--- src/rtl/varredura_display.sv ---
// Digit-scan controller for the multiplexed 7-segment display.
// Synchronises the divider scan strobe, steps a digit index with dead time
// between digits and drives active-low anodes/segments from a per-frame
// snapshot of the digit nibbles.
module varredura_display #(
    parameter int NUM_DIG      = 4,
    parameter int BLANK_CYCLES = 2
) (
    input  logic               clock,
    input  logic               reset,
    input  logic               Sel,
    input  logic [15:0]        digitos,
    input  logic [3:0]         pontos,
    input  logic               apagar_zeros,
    output logic [NUM_DIG-1:0] anodos,
    output logic [6:0]         segmentos,
    output logic               ponto,
    output logic [1:0]         digito_ativo,
    output logic               tick_varredura
);

    typedef enum logic {EXIBE, PAUSA} estado_t;

    // Power-up behaves like a dead-time interval, so the first digit lights
    // only after the counter drains.
    localparam estado_t    ESTADO_RESET = (BLANK_CYCLES == 0) ? EXIBE : PAUSA;
    localparam logic [7:0] CNT_RESET    = 8'(BLANK_CYCLES);
    localparam logic [7:0] CNT_RELOAD   = (BLANK_CYCLES == 0) ? 8'd0 : 8'(BLANK_CYCLES - 1);
    localparam logic [1:0] ULTIMO       = 2'(NUM_DIG - 1);

    logic       s1, s2, s3;
    logic       tick;

    estado_t    estado, estado_n;
    logic [7:0] cnt, cnt_n;
    logic [1:0] indice, indice_n;
    logic [15:0] snap_dig, snap_dig_n;
    logic [3:0]  snap_pt, snap_pt_n;

    logic [NUM_DIG-1:0] anodos_n;
    logic [6:0]         segmentos_n;
    logic               ponto_n;
    logic               apaga_n;

    // Standard a..g patterns, active-high; inverted at the output.
    function automatic logic [6:0] decodifica(input logic [3:0] n);
        logic [6:0] p;
        case (n)
            4'h0: p = 7'h3F;  4'h1: p = 7'h06;  4'h2: p = 7'h5B;  4'h3: p = 7'h4F;
            4'h4: p = 7'h66;  4'h5: p = 7'h6D;  4'h6: p = 7'h7D;  4'h7: p = 7'h07;
            4'h8: p = 7'h7F;  4'h9: p = 7'h6F;  4'hA: p = 7'h77;  4'hB: p = 7'h7C;
            4'hC: p = 7'h39;  4'hD: p = 7'h5E;  4'hE: p = 7'h79;  default: p = 7'h71;
        endcase
        return p;
    endfunction

    // A digit is a leading zero when it and every more significant nibble is
    // zero; a requested decimal point keeps it visible, digit 0 always shows.
    function automatic logic eh_zero_esq(input logic [1:0] i, input logic [15:0] d,
                                         input logic [3:0] p, input logic en);
        logic zeros;
        zeros = 1'b1;
        for (int j = 0; j < 4; j++) begin
            if (j >= int'(i) && d[4*j +: 4] != 4'h0)
                zeros = 1'b0;
        end
        return en && (i != 2'd0) && zeros && !p[i];
    endfunction

    // Two-flop synchroniser plus history flop for rising-edge detection.
    always_ff @(posedge clock or posedge reset) begin
        if (reset) begin
            s1 <= 1'b0;
            s2 <= 1'b0;
            s3 <= 1'b0;
        end else begin
            s1 <= Sel;
            s2 <= s1;
            s3 <= s2;
        end
    end

    assign tick = s2 & ~s3;

    // Next-state logic: advance on a tick in EXIBE, drain dead time in PAUSA
    // (ticks arriving there are ignored), refresh the snapshot on wrap to 0.
    always_comb begin
        estado_n   = estado;
        cnt_n      = cnt;
        indice_n   = indice;
        snap_dig_n = snap_dig;
        snap_pt_n  = snap_pt;
        case (estado)
            EXIBE: begin
                if (tick) begin
                    if (indice == ULTIMO) begin
                        indice_n   = 2'd0;
                        snap_dig_n = digitos;
                        snap_pt_n  = pontos;
                    end else begin
                        indice_n = indice + 2'd1;
                    end
                    if (BLANK_CYCLES != 0) begin
                        estado_n = PAUSA;
                        cnt_n    = CNT_RELOAD;
                    end
                end
            end
            default: begin
                if (cnt == 8'd0)
                    estado_n = EXIBE;
                else
                    cnt_n = cnt - 8'd1;
            end
        endcase
    end

    // Output values derived from next-state so they move with the FSM.
    always_comb begin
        apaga_n     = eh_zero_esq(indice_n, snap_dig_n, snap_pt_n, apagar_zeros);
        anodos_n    = '1;
        segmentos_n = 7'h7F;
        ponto_n     = 1'b1;
        if (estado_n == EXIBE && !apaga_n) begin
            anodos_n[indice_n] = 1'b0;
            segmentos_n        = ~decodifica(snap_dig_n[{indice_n, 2'b00} +: 4]);
            ponto_n            = ~snap_pt_n[indice_n];
        end
    end

    // Scan FSM state, snapshot and registered outputs.
    always_ff @(posedge clock or posedge reset) begin
        if (reset) begin
            estado         <= ESTADO_RESET;
            cnt            <= CNT_RESET;
            indice         <= 2'd0;
            snap_dig       <= 16'h0000;
            snap_pt        <= 4'h0;
            anodos         <= '1;
            segmentos      <= 7'h7F;
            ponto          <= 1'b1;
            digito_ativo   <= 2'd0;
            tick_varredura <= 1'b0;
        end else begin
            estado         <= estado_n;
            cnt            <= cnt_n;
            indice         <= indice_n;
            snap_dig       <= snap_dig_n;
            snap_pt        <= snap_pt_n;
            anodos         <= anodos_n;
            segmentos      <= segmentos_n;
            ponto          <= ponto_n;
            digito_ativo   <= indice_n;
            tick_varredura <= tick;
        end
    end

endmodule

--- config.mk ---
export PLATFORM = asap7
export DESIGN_NAME = varredura_display
export DESIGN_NICKNAME = d
export VERILOG_FILES = /design/src/rtl/varredura_display.sv
export SDC_FILE = /design/constraint.sdc
export NUM_CORES = 1
export LEC_CHECK = 0
export ABC_AREA = 0
export BUFFER_PORTS_ARGS = -buffer_cell BUFx2_ASAP7_75t_R
export CAP_MARGIN = 20
export CORE_MARGIN = 1.5
export CORE_UTILIZATION = 30
export CORNER = WC
export DETAILED_ROUTE_END_ITERATION = 6
export SYNTH_ARGS = -nofsm -noshare
export SYNTH_HDL_FRONTEND = slang
export SYNTH_SLANG_ARGS = --single-unit
--- constraint.sdc ---
# times in ps, capacitances in fF
create_clock -name clock -period 590 [get_ports clock]
set_clock_uncertainty 5 [all_clocks]
set_input_delay 59 -clock clock [delete_from_list [all_inputs] [get_ports clock]]
set_output_delay 59 -clock clock [all_outputs]
set_load 1 [all_outputs]
After elaboration in Yosys (flattened, before gate mapping)
Memory sizes are Yosys's and may differ from the RTL's.
Index checks and enable logic that the tools add are counted.

word-level totals
  output and inout port bits = 15
  memories = 1
  memory bits (read-only) = 112
  register bits after elaboration = 47
  input bits = 24

cells by class
  shift operators = 1
  multiplexer cells = 27
  eq/ne operators = 2
  bitwise operators = 6
  $add $sub $neg = 2
  reduce and logical (&&, ||, !) cells = 18
  magnitude comparators = 5

memories
  memory           words  bits a word  read ports  clocked after memory_dff  write ports  line  source
  (no name shown)  16     7            1           0                         0            48    case (n)

operators with widths
  operator                                             count
  two-way mux 16 bit                                   3
  two-way mux 8 bit                                    3
  two-way mux 4 bit                                    4
  nonzero test 4 bit                                   4
  indexed part select 16 x 5 -> 4 bit                  1
  two-way mux 7 bit                                    2
  two-way mux 1 bit                                    10
  logical AND 1 bit                                    8
  logical NOT 8 bit                                    1
  subtractor 8 x 1 -> 8 bit, second input constant     1
  inverter 7 bit                                       1
  two-way mux 2 bit                                    3
  >= comparator 1 x 2 -> 1 bit, first input constant   2
  inverter 4 bit                                       1
  nonzero test 2 bit                                   2
  < comparator 2 x 3 -> 1 bit, second input constant   1
  inverter 1 bit                                       3
  adder 2 x 1 -> 2 bit, second input constant          1
  binary-select mux 1 bit (select 2 bit)               1
  demux 1 bit (select 2 bit)                           1
  equality test 2 bit, second input constant           1
  >= comparator 2 x 1 -> 1 bit, second input constant  1
  >= comparator 2 bit, first input constant            1
  logical NOT 1 bit                                    2
  other kinds (3)                                      3

Logic depth before layout (Yosys ltp)
  depth after elaboration = 17
  gate-level depth with buffers = 12
  mapped depth without buffers = 9

Worst setup path before layout
Ideal clock, no wire load.

  path type = reg-to-reg
  start = register s2
  end = register segmentos[1]
  slack = 24.6 ps
  path buffers = 2
  arrival time = 524.6 ps
  required time = 549.2 ps
  stages on the path, launching flop included = 11
  library setup time = 35.8 ps
  path through = DFFASRHQNx1 INVx4 AND3x1 XNOR2x2 INVx2 BUFx4f AO221x1 AND5x1 AO21x1 BUFx2 AO221x1

on the way
  longest elaborated chain between the ends = 14
  elaborated cells on any way between the ends = 38
  classes of those cells = order compare: 3; shift: 1; mux: 16; bitwise: 3; reduce/logical: 14; memory: 1

RTL lines
  element                                                                       line  source
  start, declared                                                               31    logic s1, s2, s3;
  start signal, assigned                                                        74    s2 <= 1'b0;
  start signal, assigned                                                        78    s2 <= s1;
  bitwise AND 1 bit *                                                           83    assign tick = s2 & ~s3;
  two-way mux 2 bit *                                                           95    if (tick) begin
  two-way mux 2 bit *                                                           93    case (estado)
  via indice_n[0]                                                               36    logic [1:0] indice, indice_n;
  parallel branches: the longest is 10 deep, another holds memory (16 x 7 bit)  -
  two-way mux 7 bit *                                                           124   if (estado_n == EXIBE && !apaga_n) begin
  via segmentos_n[1]                                                            41    logic [6:0] segmentos_n;
  end signal, assigned                                                          151   segmentos <= segmentos_n;
  end, declared                                                                 16    output logic [6:0] segmentos,

Mark *: on every way through the listed nets, which the timed path passes. The select of a mux whose other input is x is not followed.
A chain may end at the register's enable or synchronous reset.

Worst setup path after layout
  start = register s3
  end = register segmentos[3]

on the way
  longest elaborated chain between the ends = 15
  elaborated cells on any way between the ends = 39
  classes of those cells = order compare: 3; shift: 1; mux: 16; bitwise: 4; reduce/logical: 14; memory: 1

RTL lines
  element                                                                       line  source
  start, declared                                                               31
  start signal, assigned                                                        75    s3 <= 1'b0;
  start signal, assigned                                                        79    s3 <= s2;
  inverter 1 bit *                                                              83
  bitwise AND 1 bit *                                                           83
  parallel branches: the longest is 12 deep, another holds memory (16 x 7 bit)  -
  two-way mux 7 bit *                                                           124
  via segmentos_n[3]                                                            41

Marks and branches as above.

==> impl_metrics.env <==
export IMPL_outcome="finished, final reports clean"
export IMPL_async_flop_share_pct=100
export IMPL_cts_buffers_inserted=5
export IMPL_slew_headroom_pct=50.5
export IMPL_r2r_start="s3"
export IMPL_port_buffers=38
export IMPL_numClockSinks=47
export IMPL_grt_pass1_vias=2333
export IMPL_place_gp_congestion=0.548
export IMPL_ys_ff_latch=47
export IMPL_p_total_mw=0.451
export IMPL_synth_top_area_share_pct=48.6
export IMPL_rsz0062_at_grt="false"
export IMPL_syn_area_per_cell_sq_um=0.147
export IMPL_hold_end="snap_pt[0]"
export IMPL_drc=0
export IMPL_r2r_end="segmentos[3]"
export IMPL_synth_flop_cell="DFFASRHQNx1"
export IMPL_reg2regPathDepth=9
export IMPL_antenna_left=0
export IMPL_multiInputGateArea_sq_um=15.8
export IMPL_worstHoldStart="pontos[0]"
export IMPL_insertion_delay_ps=83
export IMPL_nFillCells=602
export IMPL_setup_worst_path_end_class="register"
export IMPL_antenna_cells=0
export IMPL_cp_slowest_cell="DFFASRHQNx1"
export IMPL_layout_commonest_cell="BUFx2"
export IMPL_ir_drop_v=0.00312
export IMPL_crit_type="reg -> reg"
export IMPL_start_util_pct=30.8
export IMPL_cp_arrival_ps=646
export IMPL_dr_pass1_iters=4
export IMPL_cts_tree="built"
export IMPL_fmax_mhz=1740
export IMPL_setup_viol=0
export IMPL_pin_count=39
export IMPL_overflow=0
export IMPL_critPathRequiredTime_ps=661
export IMPL_drt_wl_total_um=712
export IMPL_yosysTopAreaCell="DFFASRHQNx1"
export IMPL_synthCells=249
export IMPL_min_period_ps=575
export IMPL_grt_usage_pct=4.49
export IMPL_crit_start="s3"
export IMPL_dieWidth_um=14.1
export IMPL_crit_path_max_incr_delay_ps=129
export IMPL_ys_warn_count=1
export IMPL_leakagePower_nw=396
export IMPL_nets=381
export IMPL_dp_hpwl_um=570
export IMPL_powerDensity_nw_per_um2=9830
export IMPL_yosysSeqAreaShare_pct=48.6
export IMPL_synthDistinctLibCells=38
export IMPL_cts_clk_slew_worst_paths_ps=41
export IMPL_drv_slew=0
export IMPL_synth_area_leaders="DFFASRHQNx1 (49%), AO21x1 (6.4%), NAND2x1 (4.1%)"
export IMPL_viasPerCell=5.91
export IMPL_critPathTopFamily="simple AND/OR/NAND/NOR gates"
export IMPL_area_growth_pct=25.1
export IMPL_worst_pin_slew_ps=159
export IMPL_fp_dieH_um=14.1
export IMPL_area_sequential_sq_um=17.8
export IMPL_regToRegSetupSlack_ps=15
export IMPL_path_buf_inv=2
export IMPL_grt_max_degree=27
export IMPL_vias=2590
export IMPL_cap_violations=0
export IMPL_synth_cell_area_sq_um=36.7
export IMPL_grt_pass1_wl_um=1160
export IMPL_htree_levels=2
export IMPL_num_rows=40
export IMPL_clock_path_buffers=2
export IMPL_period_share_pct=97.5
export IMPL_hold_depth=2
export IMPL_hold_viol=0
export IMPL_path_cells="INVx1, OR5x1, BUFx6f, OA22x2, OA211x2, AO31x2, AND2x4, AND2x2, OR5x1"
export IMPL_wl_per_cell_um=1.63
export IMPL_startpoint_type="register"
export IMPL_drt_iter0_markers=60
export IMPL_drive_above_1_share_pct=34.6
export IMPL_cp_common_cell="OR5x1"
export IMPL_clockRootBuffer="BUFx4"
export IMPL_tns_ps=0
export IMPL_die_area_sq_um=197
export IMPL_hp_class="in -> reg"
export IMPL_core_sq_um=119
export IMPL_path_max_fanout=14
export IMPL_layout_common_cells="BUFx2 (65), DFFASRHQNx1 (47), TIEHIx1 (47)"
-- cell usage after synthesis, types with 2 or more instances --
library cell	number
BUFx3	3
DFFASRHQNx1	47
OA211x2	2
INVx4	2
BUFx2	6
AND2x2	10
INVx1	32
AOI21x1	4
OA21x2	7
AO31x2	2
AO211x2	2
OAI21x1	5
AND5x1	6
AO221x1	6
OR3x1	7
INVx2	2
AND3x1	10
NOR2x1	15
AND4x1	5
OA22x2	2
OR2x2	9
OR5x1	2
NAND2x1	17
OAI22x1	2
XNOR2x2	2
BUFx6f	3
AO33x2	2
AO21x1	27
-- kinds of logic after synthesis --
logic type,after synthesis,synth area share [%]
flops,47,48.6
simple gates,84,21.2
xor+xnor,3,1.35
compound gates,64,20.4
buf+inv,50,8.23
other cells,1,0.119
-- power by group --
part | leakage (nW) | internal (mW) | switching, mW
registers | 114 | 0.119 | 0.0212
clock network | 16.9 | 0.0226 | 0.0229
logic | 266 | 0.135 | 0.130
total | 396 | 0.277 | 0.174
-- through the flow --
stage / area, sq um / worst slack, ps / hold WS, ps / std cells / utilization [%]
after detailed placement: 43.9 / 6.02 / 61.0 / 416 / 36.9
after global placement: 43.9 / 6.39 / 61.3 / 416 / 36.9
after floorplan: 38.7 / 24.6 / 35.1 / 295 / -
after CTS: 45.7 / 15.1 / 0.609 / 436 / 38.4
after global routing: 45.9 / 0.938 / 2.59 / 438 / 38.5
final: 45.9 / 14.5 / 5.89 / 438 / 38.5
-- registers in the layout (all words and copies together) (netlist names), 2 cells and up --
register / flops
snap_dig: 16
cnt: 8
segmentos: 7
anodos: 4
snap_pt: 4
indice: 2
-- how the worst max path moves through the flow --
stage / endpoint / slack [ps] / cells after the start
final: segmentos[3] / 15 / 9
after global routing: segmentos[3] / 0.9 / 9
after CTS: segmentos[3] / 15 / 9
after detailed placement: segmentos[5] / 6 / 9
after global placement: segmentos[0] / 6 / 9
after floorplan: segmentos[1] / 25 / 10
-- metal layers --
metal  up-vias  wire length [um]  global-route usage (%)
M7           -                 0                       0
M6           0                 0                       0
M5           0                15                   0.947
M4          19                58                    1.76
M3         116               319                    8.16
M2        1443               319                    11.2
M1        1012                 -                       -
-- final cells by class --
type | instances | share of cell area [%]
sequential | 47 | 38.9
clock inverter | 1 | 0.159
timing repair buffer | 68 | 11.2
tap | 80 | 5.09
tie | 47 | 4.48
multi-input combinational | 151 | 34.4
inverter | 37 | 3.88
clock buffer | 7 | 1.94
-- repair_timing --
action	CTS	global route
gates resized for setup	1	0
hold endpoints to repair	11	2
hold buffers	12	2
setup endpoints to repair	5	0
setup buffers	0	0
Power figures use the tool's default switching activity.
